[src/rtl/pixel_row_assembler_pkg.sv]
// ---------------------------------------------------------------------------
// pixel_row_assembler_pkg
// Shared constants for the pixel row assembler: frame geometry defaults,
// FSM state encoding and a column-counter width helper.
// ---------------------------------------------------------------------------
package pixel_row_assembler_pkg;

   // Default frame geometry: 28x28 binary image, 5-bit row index.
   localparam int unsigned DEF_NR_OF_BITS     = 28;
   localparam int unsigned DEF_NR_OF_ROWS     = 28;
   localparam int unsigned DEF_ROW_ADDR_BITS  = 5;

   // FSM state encoding.
   localparam logic [1:0] IDLE    = 2'd0;
   localparam logic [1:0] COLLECT = 2'd1;
   localparam logic [1:0] WRITE   = 2'd2;
   localparam logic [1:0] DONE    = 2'd3;

   // Width of a counter that indexes 0..bits-1 (at least one bit).
   function automatic int unsigned col_width(input int unsigned bits);
      return (bits > 1) ? $clog2(bits) : 1;
   endfunction

endpackage : pixel_row_assembler_pkg

[src/rtl/pixel_row_assembler_if.sv]
// ---------------------------------------------------------------------------
// pixel_row_assembler_if
// Pixel stream handshake plus row-register-file write port.
//   FrameStart  : begin / restart frame capture        (source -> assembler)
//   PixelValid  : PixelData is valid                   (source -> assembler)
//   PixelData   : pixel value, 1 = ink                 (source -> assembler)
//   PixelReady  : assembler accepts a pixel this cycle (assembler -> source)
//   RowData     : assembled row, downstream D          (assembler -> sink)
//   RowWe       : row write strobe, downstream CE      (assembler -> sink)
//   RowAddr     : index of the row being written       (assembler -> sink)
//   Busy        : frame capture in progress            (assembler -> sink)
//   FrameDone   : one-cycle frame-complete flag        (assembler -> sink)
// The master modport is the pixel source / observer, slave is the assembler.
// ---------------------------------------------------------------------------
interface pixel_row_assembler_if
   import pixel_row_assembler_pkg::*;
#(
   parameter int unsigned NrOfBits    = DEF_NR_OF_BITS,
   parameter int unsigned RowAddrBits = DEF_ROW_ADDR_BITS
) ();

   logic                   FrameStart;
   logic                   PixelValid;
   logic                   PixelData;
   logic                   PixelReady;
   logic [NrOfBits-1:0]    RowData;
   logic                   RowWe;
   logic [RowAddrBits-1:0] RowAddr;
   logic                   Busy;
   logic                   FrameDone;

   modport master (
      output FrameStart,
      output PixelValid,
      output PixelData,
      input  PixelReady,
      input  RowData,
      input  RowWe,
      input  RowAddr,
      input  Busy,
      input  FrameDone
   );

   modport slave (
      input  FrameStart,
      input  PixelValid,
      input  PixelData,
      output PixelReady,
      output RowData,
      output RowWe,
      output RowAddr,
      output Busy,
      output FrameDone
   );

endinterface : pixel_row_assembler_if

[src/rtl/pixel_row_assembler_collector.sv]
// ---------------------------------------------------------------------------
// row_shift_collector
// Column counter plus NrOfBits-wide position register. Each loaded pixel is
// written at bit NrOfBits-1-col, so the first pixel of a row ends in the MSB.
//   clk, rst   : clock, asynchronous active-high reset
//   en         : global clock enable (Tick); nothing changes while low
//   clear      : zero row and column (wins over load)
//   load       : store pixel at the current column and advance
//   pixel      : pixel value
//   row_data   : assembled row (registered)
//   last_pixel : column counter sits on the last column (registered)
// ---------------------------------------------------------------------------
module row_shift_collector
   import pixel_row_assembler_pkg::*;
#(
   parameter int unsigned NrOfBits = DEF_NR_OF_BITS
) (
   input  logic                clk,
   input  logic                rst,
   input  logic                en,
   input  logic                clear,
   input  logic                load,
   input  logic                pixel,
   output logic [NrOfBits-1:0] row_data,
   output logic                last_pixel
);

   localparam int unsigned ColW    = col_width(NrOfBits);
   localparam logic [ColW-1:0] LastCol = ColW'(NrOfBits - 1);
   // A one-column row is always on its last column.
   localparam logic        SingleCol = (NrOfBits == 1);

   logic [ColW-1:0] col;

   // Column counter and position register.
   always_ff @(posedge clk or posedge rst) begin
      if (rst) begin
         col        <= '0;
         row_data   <= '0;
         last_pixel <= SingleCol;
      end else if (en) begin
         if (clear) begin
            col        <= '0;
            row_data   <= '0;
            last_pixel <= SingleCol;
         end else if (load) begin
            for (int unsigned i = 0; i < NrOfBits; i++) begin
               if (col == ColW'(NrOfBits - 1 - i)) begin
                  row_data[i] <= pixel;
               end
            end
            if (last_pixel) begin
               col        <= '0;
               last_pixel <= SingleCol;
            end else begin
               col        <= col + ColW'(1);
               last_pixel <= ((col + ColW'(1)) == LastCol);
            end
         end
      end
   end

endmodule : row_shift_collector

[src/rtl/pixel_row_assembler.sv]
// ---------------------------------------------------------------------------
// pixel_row_assembler
// Serial-to-parallel front end of the image buffer: collects a binary pixel
// stream into NrOfBits-wide rows, writes each row into the downstream row
// register file (one register per row, selected by RowAddr) and flags frame
// completion after NrOfRows rows.
//   Clock : system clock, rising edge
//   Reset : asynchronous, active-high
//   Tick  : global clock enable; state advances only on Tick edges
//   bus   : pixel handshake and row write port (slave modport)
// ---------------------------------------------------------------------------
module pixel_row_assembler
   import pixel_row_assembler_pkg::*;
#(
   parameter int unsigned NrOfBits    = DEF_NR_OF_BITS,
   parameter int unsigned NrOfRows    = DEF_NR_OF_ROWS,
   parameter int unsigned RowAddrBits = DEF_ROW_ADDR_BITS
) (
   input  logic                  Clock,
   input  logic                  Reset,
   input  logic                  Tick,
   pixel_row_assembler_if.slave  bus
);

   localparam logic [RowAddrBits-1:0] LastRow = RowAddrBits'(NrOfRows - 1);

   logic [1:0]             state;
   logic [1:0]             next_state;
   logic [RowAddrBits-1:0] row_addr;
   logic [RowAddrBits-1:0] next_addr;

   logic                   pixel_ready;
   logic                   row_we;
   logic                   busy;
   logic                   frame_done;
   logic                   next_pixel_ready;
   logic                   next_row_we;
   logic                   next_busy;
   logic                   next_frame_done;

   logic                   clear_c;
   logic                   load_c;
   logic                   last_pixel;
   logic [NrOfBits-1:0]    row_data;

   // Row data path: column counter and position register.
   row_shift_collector #(
      .NrOfBits (NrOfBits)
   ) u_collector (
      .clk        (Clock),
      .rst        (Reset),
      .en         (Tick),
      .clear      (clear_c),
      .load       (load_c),
      .pixel      (bus.PixelData),
      .row_data   (row_data),
      .last_pixel (last_pixel)
   );

   // Next-state, row address and collector control.
   always_comb begin
      next_state = state;
      next_addr  = row_addr;
      clear_c    = 1'b0;
      load_c     = 1'b0;

      if (bus.FrameStart) begin
         // Start or abort: clean restart, any pixel offered now is dropped.
         next_state = COLLECT;
         next_addr  = '0;
         clear_c    = 1'b1;
      end else begin
         case (state)
            IDLE: begin
               next_state = IDLE;
            end
            COLLECT: begin
               if (bus.PixelValid) begin
                  load_c = 1'b1;
                  if (last_pixel) begin
                     next_state = WRITE;
                  end
               end
            end
            WRITE: begin
               // RowWe is high for exactly this one Tick edge.
               if (row_addr == LastRow) begin
                  next_state = DONE;
               end else begin
                  next_state = COLLECT;
                  next_addr  = row_addr + RowAddrBits'(1);
                  clear_c    = 1'b1;
               end
            end
            DONE: begin
               next_state = IDLE;
            end
            default: begin
               next_state = IDLE;
            end
         endcase
      end

      // Moore outputs, registered alongside the state.
      next_pixel_ready = (next_state == COLLECT);
      next_row_we      = (next_state == WRITE);
      next_busy        = (next_state == COLLECT) || (next_state == WRITE);
      next_frame_done  = (next_state == DONE);
   end

   // State, row address and output registers.
   always_ff @(posedge Clock or posedge Reset) begin
      if (Reset) begin
         state       <= IDLE;
         row_addr    <= '0;
         pixel_ready <= 1'b0;
         row_we      <= 1'b0;
         busy        <= 1'b0;
         frame_done  <= 1'b0;
      end else if (Tick) begin
         state       <= next_state;
         row_addr    <= next_addr;
         pixel_ready <= next_pixel_ready;
         row_we      <= next_row_we;
         busy        <= next_busy;
         frame_done  <= next_frame_done;
      end
   end

   assign bus.PixelReady = pixel_ready;
   assign bus.RowData    = row_data;
   assign bus.RowWe      = row_we;
   assign bus.RowAddr    = row_addr;
   assign bus.Busy       = busy;
   assign bus.FrameDone  = frame_done;

endmodule : pixel_row_assembler

[src/flat_wrapper.sv]
// flat-port wrapper written by rule: the top's interface ports become plain ports
module pixel_row_assembler_flat import pixel_row_assembler_pkg::*;
#(
   parameter int unsigned NrOfBits    = DEF_NR_OF_BITS,
   parameter int unsigned NrOfRows    = DEF_NR_OF_ROWS,
   parameter int unsigned RowAddrBits = DEF_ROW_ADDR_BITS
)
  (Clock, Reset, Tick, bus_FrameStart, bus_PixelValid, bus_PixelData, bus_PixelReady, bus_RowData, bus_RowWe, bus_RowAddr, bus_Busy, bus_FrameDone);
  pixel_row_assembler_if #(.NrOfBits(NrOfBits), .RowAddrBits(RowAddrBits)) bus_i ();
  input  logic Clock;
  input  logic Reset;
  input  logic Tick;
  input wire logic [$bits(bus_i.FrameStart)-1:0] bus_FrameStart;
  input wire logic [$bits(bus_i.PixelValid)-1:0] bus_PixelValid;
  input wire logic [$bits(bus_i.PixelData)-1:0] bus_PixelData;
  output wire logic [$bits(bus_i.PixelReady)-1:0] bus_PixelReady;
  output wire logic [$bits(bus_i.RowData)-1:0] bus_RowData;
  output wire logic [$bits(bus_i.RowWe)-1:0] bus_RowWe;
  output wire logic [$bits(bus_i.RowAddr)-1:0] bus_RowAddr;
  output wire logic [$bits(bus_i.Busy)-1:0] bus_Busy;
  output wire logic [$bits(bus_i.FrameDone)-1:0] bus_FrameDone;
  assign bus_i.FrameStart = bus_FrameStart;
  assign bus_i.PixelValid = bus_PixelValid;
  assign bus_i.PixelData = bus_PixelData;
  assign bus_PixelReady = bus_i.PixelReady;
  assign bus_RowData = bus_i.RowData;
  assign bus_RowWe = bus_i.RowWe;
  assign bus_RowAddr = bus_i.RowAddr;
  assign bus_Busy = bus_i.Busy;
  assign bus_FrameDone = bus_i.FrameDone;
  pixel_row_assembler #(.NrOfBits(NrOfBits), .NrOfRows(NrOfRows), .RowAddrBits(RowAddrBits)) u_core (.Clock(Clock), .Reset(Reset), .Tick(Tick), .bus(bus_i));
endmodule
[config.mk]
export PLATFORM = ihp-sg13g2
export DESIGN_NAME = pixel_row_assembler_flat
export DESIGN_NICKNAME = d
export VERILOG_FILES = /design/src/rtl/pixel_row_assembler_pkg.sv /design/src/rtl/pixel_row_assembler_if.sv /design/src/rtl/pixel_row_assembler_collector.sv /design/src/rtl/pixel_row_assembler.sv /design/src/flat_wrapper.sv
export SDC_FILE = /design/constraint.sdc
export NUM_CORES = 1
export LEC_CHECK = 0
export BUFFER_PORTS_ARGS = -buffer_cell sg13g2_buf_4
export CORE_MARGIN = 30
export CORE_UTILIZATION = 50
export CTS_CLUSTER_DIAMETER = 150
export DETAILED_ROUTE_END_ITERATION = 8
export GPL_TIMING_DRIVEN = 0
export PLACE_DENSITY = 0.74
export SYNTH_ARGS = -nofsm -noshare
export SYNTH_HDL_FRONTEND = slang
export SYNTH_SLANG_ARGS = --single-unit
[constraint.sdc]
create_clock -name Clock -period 3.6 [get_ports Clock]
set_clock_uncertainty 0.05 [all_clocks]
set_input_delay 0.36 -clock Clock [delete_from_list [all_inputs] [get_ports Clock]]
set_output_delay 0.36 -clock Clock [all_outputs]
set_load 0.02 [all_outputs]
==> Yosys cells after proc, flatten, opt, wreduce, memory -nomap -nowiden <==
Cells that the tools add are included.
{ "word_totals": {"output_inout_bits": 37, "wordCells": 188, "register_bits": 45} }
{ "classes": {"reduce_logical": 64, "eq_ne": 36, "mux": 50, "n_addsub": 2} }
{ "op_table": {"columns": ["operator", "count"], "rows": [
  ["$reduce_and 3->1", 29],
  ["$eq 5x5->1 const B", 14],
  ["$reduce_bool 2->1", 30],
  ["$mux 28", 2],
  ["$eq 5x4->1 const B", 8],
  ["$mux 1", 37],
  ["$mux 5", 6],
  ["$eq 5x3->1 const B", 4],
  ["$add 5x1->5 const B", 2],
  ["$eq 5x2->1 const B", 2],
  ["$eq 2x2->1 const B", 4],
  ["$mux 2", 4],
  ["$pmux 2 s3", 1],
  ["$eq 5x1->1 const B", 1],
  ["$logic_not 5->1", 1],
  ["$eq 2x1->1 const B", 2],
  ["$logic_not 2->1", 1],
  ["$ne 2x2->1 const B", 1],
  ["$reduce_and 2->1", 1],
  ["$reduce_or 2->1", 1],
  ["$logic_or 1x1->1", 1]
]} }

==> Depth between registers and ports, before layout <==
{ "depth": {"word_depth": 6, "mapped_depth": 8} }

==> Cells and area by module <==
A second synthesis with hierarchy kept.
{ "hier_totals": {"hier_cells": 254, "area_unflattened_um2": 4662.9} }
{ "by_module_without_submodules": {"columns": ["module", "cells_each", "n_inst", "area_per_inst_um2", "seq_area_each_um2"], "rows": [
  ["row_shift_collector", 182, 1, 3576.2, 1665.6],
  ["pixel_row_assembler", 72, 1, 1086.7, 538.9]
]} }

==> Worst setup path after synthesis <==
No wires, ideal clock.
{ "synth_timing": {"kind": "input to register", "start": "in Tick", "end": "reg u_core.u_collector.row_data[2]", "cell_stages": 6, "setup_slack_ps": 2312, "t_arrival_ps": 1116, "path_buffers": 1, "t_required_ps": 3428, "path_cell_list": "nor2b_1 nand4_1 buf_4 nand2b_1 o21ai_1 mux2_1"} }
{ "synth_between": {"elab_chain_len": 1} }
{ "synth_rtl": {"columns": ["item", "line_no", "source"], "rows": [
  ["from (decl)", "flat_wrapper.sv:12", "input logic Tick;"],
  ["$reduce_and 3->1 (no source line)", null, null],
  ["to (signal, indexed assignment)", "pixel_row_assembler_collector.sv:49", "row_data[i] <= pixel;"],
  ["to (decl)", "pixel_row_assembler_collector.sv:24", "output logic [NrOfBits-1:0] row_data,"]
]} }
Every way passes these cells.
A chain may end at the register's enable or synchronous reset.

==> Worst setup path after layout <==
{ "layout_timing": {"start": "reg u_core.row_addr[0], in the netlist u_core.bus.RowAddr[0]", "end": "reg u_core.u_collector.row_data[27]"} }
{ "layout_between": {"elab_chain_len": 6, "elab_cells_between_ends": 8, "cone_classes": "eq/ne (1); mux (4); reduce/logical (3)"} }
{ "layout_rtl": {"columns": ["item", "line_no", "source"], "rows": [
  ["from (decl)", "pixel_row_assembler.sv:29", "logic [RowAddrBits-1:0] row_addr;"],
  ["from (signal assigned)", "pixel_row_assembler.sv:122", "row_addr <= next_addr;"],
  ["$eq 5x5->1 *", "pixel_row_assembler.sv:87", "if (row_addr == LastRow) begin"],
  ["$mux 1 *", "pixel_row_assembler.sv:87", null],
  ["$mux 1 *", "pixel_row_assembler.sv:73", "case (state)"],
  ["$mux 1 *", "pixel_row_assembler.sv:67", "if (bus.FrameStart) begin"],
  ["$reduce_bool 2->1 (no source line)", null, null],
  ["$reduce_and 3->1 (no source line)", null, null]
]} }
Every way passes the cells marked *; elsewhere a longest branch is shown, timed or not.

==> out/qor.csv <==
metric;value;unit
numCtsBuffers;9;
power_density;208;nW/um^2
grt_pass1_vias;2062;
rrSetupSlack;2.01;ns
maxCapViolCount;0;
drt_iter0_drc;159;
numPortBuffers;42;
finalInstanceArea;5110;sq um
layout_common_cells;buf_4, dfrbpq_1, o21ai_1, nand3_1, buf_1;
grt_max_degree;9;
ctsHoldBuffers;0;
ys_ff_latch;45;
grt_antenna_before_repair;0;
grt_first_pass_wirelength;13600;microns
clockRootBuffer;buf_4;
cp_data_arrival_time;1.62;ns
die_x;152;microns
ant_nets;0;
final_common_cell;buf_4;
crit_slowest_cell;dfrbpq_1;
die_y;152;microns
drv_slew;0;
fin_nets;326;
dpl.hpwl;6810;microns
yosys-top-cells-area;dfrbpq_1, o21ai_1, nand3_1;
fin_crit_sh;0.441;
total_leakage_power;228;nW
tightest_slew;0.360;ns
synth_cell_types;30;
coreArea;8270;sq um
synth_area_leader_cell;dfrbpq_1;
final_layout_size_suffix_gt1_frac;0.202;
synthFlopType;dfrbpq_1;
clkTransAtPathRegs;0.05;ns
p_sw;0.207;mW
critPathLaunchType;register;
n_tap_cell;0;
finalHoldViolCount;0;
cts_setup_buffers;0;
crit_path_frequent_cell;buf_1;
die-area;23000;sq um
critical_path.cell_chain;buf_1, nand2_1, or3_1, buf_2, nand2b_1, buf_8, buf_4, buf_1, nand3_1, o21ai_1;
worstHoldPathType;reg -> reg;
status;complete, no violations;
period_minus_slack;1.59;ns
p_clk_frac;0.194;
tns;0;ns
p_int;0.856;mW
cpPeakStageDelay;0.19;ns
metal4WireLength;237;microns
cp-end-kind;register;
cp.required;3.63;ns
grt_use_total;0.0516;
comb_power_share;0.126;
clk_path_buf_depth;2;
grt_setup_unrepaired;no;
viasPerCell;6.34;
cts_sinks;45;
cts_tree;done;
synthDominantCellAreaShare;0.524;
remaining_drc_errors;0;
rows;24;
netlist_instances;248;
antenna_cells;0;
crit_type;reg -> reg;
num_io_pins;43;
seq_area_frac_synth;0.524;
clkLatencyLatePin;0.23;ns
drt_first_pass_iters;4;
slew_headroom;0.857;
gr-total-overflow;0;
metal3_length;3770;microns
syn_nets;254;
worst_ir_drop_vdd;1850;uV
post_cts_resized;0;
initial_utilization;0.509;
syn_to_final_growth;21.2;%
swShare;0.195;
drv_fanout;0;
syn_area_per_cell;17.0;sq um
routedWlPerCell;27.1;microns
h-tree-depth;3;
yosysWarnings;1;
cp_max_fo;8;
num_vias;2035;
seqPwrFrac;0.680;
top_layer;Metal5;
wl;8700;microns
gp_congestion;0.499;
max_freq;630;MHz
setup_viol;0;
dpl-instance-area;4960;sq um
wl_metal2;4660;microns
syn_area;4210;sq um
-- routing by layer --
metal   GRT usage  vias to the layer above
Metal1          -                     1060
Metal2      0.133                      925
Metal3     0.0794                       47
Metal4   0.000774                        3
Metal5          0                        -
-- sequential cells by signal, summed over array words and instances, names as in the netlist --
name and flops:
u_core.bus.Busy 1, u_core.u_collector.row_data 28, u_core.state 2, u_core.u_collector.last_pixel 1
u_core.bus.RowWe 1, u_core.bus.PixelReady 1, u_core.bus.FrameDone 1, u_core.bus.RowAddr 5
u_core.u_collector.col 5
-- critical path, delay by kind of cell, from the launching register on --
| family | cells | cell delay [ns] |
|---|---|---|
| compound gates | 1 | 0.07 |
| simple gates | 4 | 0.50 |
| buf+inv | 5 | 0.65 |
| flops | 1 | 0.19 |
-- final timing paths --
path	from	end	cells after the start
hold reg to reg	u_core.u_collector.row_data[15]	u_core.u_collector.row_data[15]	2
hold / removal	u_core.u_collector.row_data[15]	u_core.u_collector.row_data[15]	2
min in group asynchronous	Reset	u_core.u_collector.row_data[4]	3
setup reg to reg	u_core.bus.RowAddr[0]	u_core.u_collector.row_data[27]	10
setup / recovery	u_core.bus.RowAddr[0]	u_core.u_collector.row_data[27]	10
max in group asynchronous	Reset	u_core.u_collector.row_data[11]	4
-- logic make-up (layout without fill, tap and decap cells) --
| family | Yosys count | in the layout | synth area share |
|---|---|---|---|
| AO/OA/AOI/OAI | 62 | 62 | 0.141 |
| buffers and inverters | 27 | 100 | 0.0625 |
| flip-flops | 45 | 45 | 0.524 |
| multiplexers | 9 | 9 | 0.0388 |
| AND/OR/NAND/NOR | 105 | 105 | 0.234 |
-- per-stage QoR --
| step | setup WS [ns] | hold WS [ns] | std cells | util | power [mW] |
|---|---|---|---|---|---|
| 6_report | 2.01 | 0.246 | 321 | 0.617 | 1.06 |
| 5_1_grt | 1.91 | 0.261 | 321 | 0.617 | 1.10 |
| 4_1_cts | 2.01 | 0.248 | 321 | 0.617 | 1.07 |
| 3_3_place_gp | 1.83 | 0.232 | 290 | 0.583 | 0.859 |
| 2_1_floorplan | 2.20 | 0.276 | 248 | - | 0.806 |
| 3_5_place_dp | 1.95 | 0.236 | 309 | 0.599 | 0.866 |
-- synthesized netlist by cell type (all sizes together), types with 6 or more instances --
library cell / instances
nand2: 19
a22oi: 6
nor2b: 7
and2: 7
inv: 14
nand3: 27
nand3b: 7
a21oi: 10
dfrbpq: 45
o21ai: 41
nor2: 13
mux2: 9
buf: 13
-- final cells by class --
| class | count | area (sq um) |
|---|---|---|
| multi-input combinational | 176 | 1740 |
| clock inverter | 3 | 16.3 |
| inverter | 14 | 76.2 |
| clock buffer | 9 | 131 |
| fill | 448 | 3170 |
| buffer | 13 | 187 |
| timing repair buffer | 61 | 748 |
| sequential | 45 | 2200 |
-- power groups by stage --
stage / Clock, mW / Combinational (mW) / Sequential (mW)
after floorplan: 0 / 0.0628 / 0.743
after global placement: 0 / 0.125 / 0.734
after detailed placement: 0 / 0.134 / 0.732
after CTS: 0.211 / 0.136 / 0.723
after global routing: 0.226 / 0.147 / 0.725
final: 0.206 / 0.134 / 0.724
Note: power is estimated with default switching activity, not from simulation.
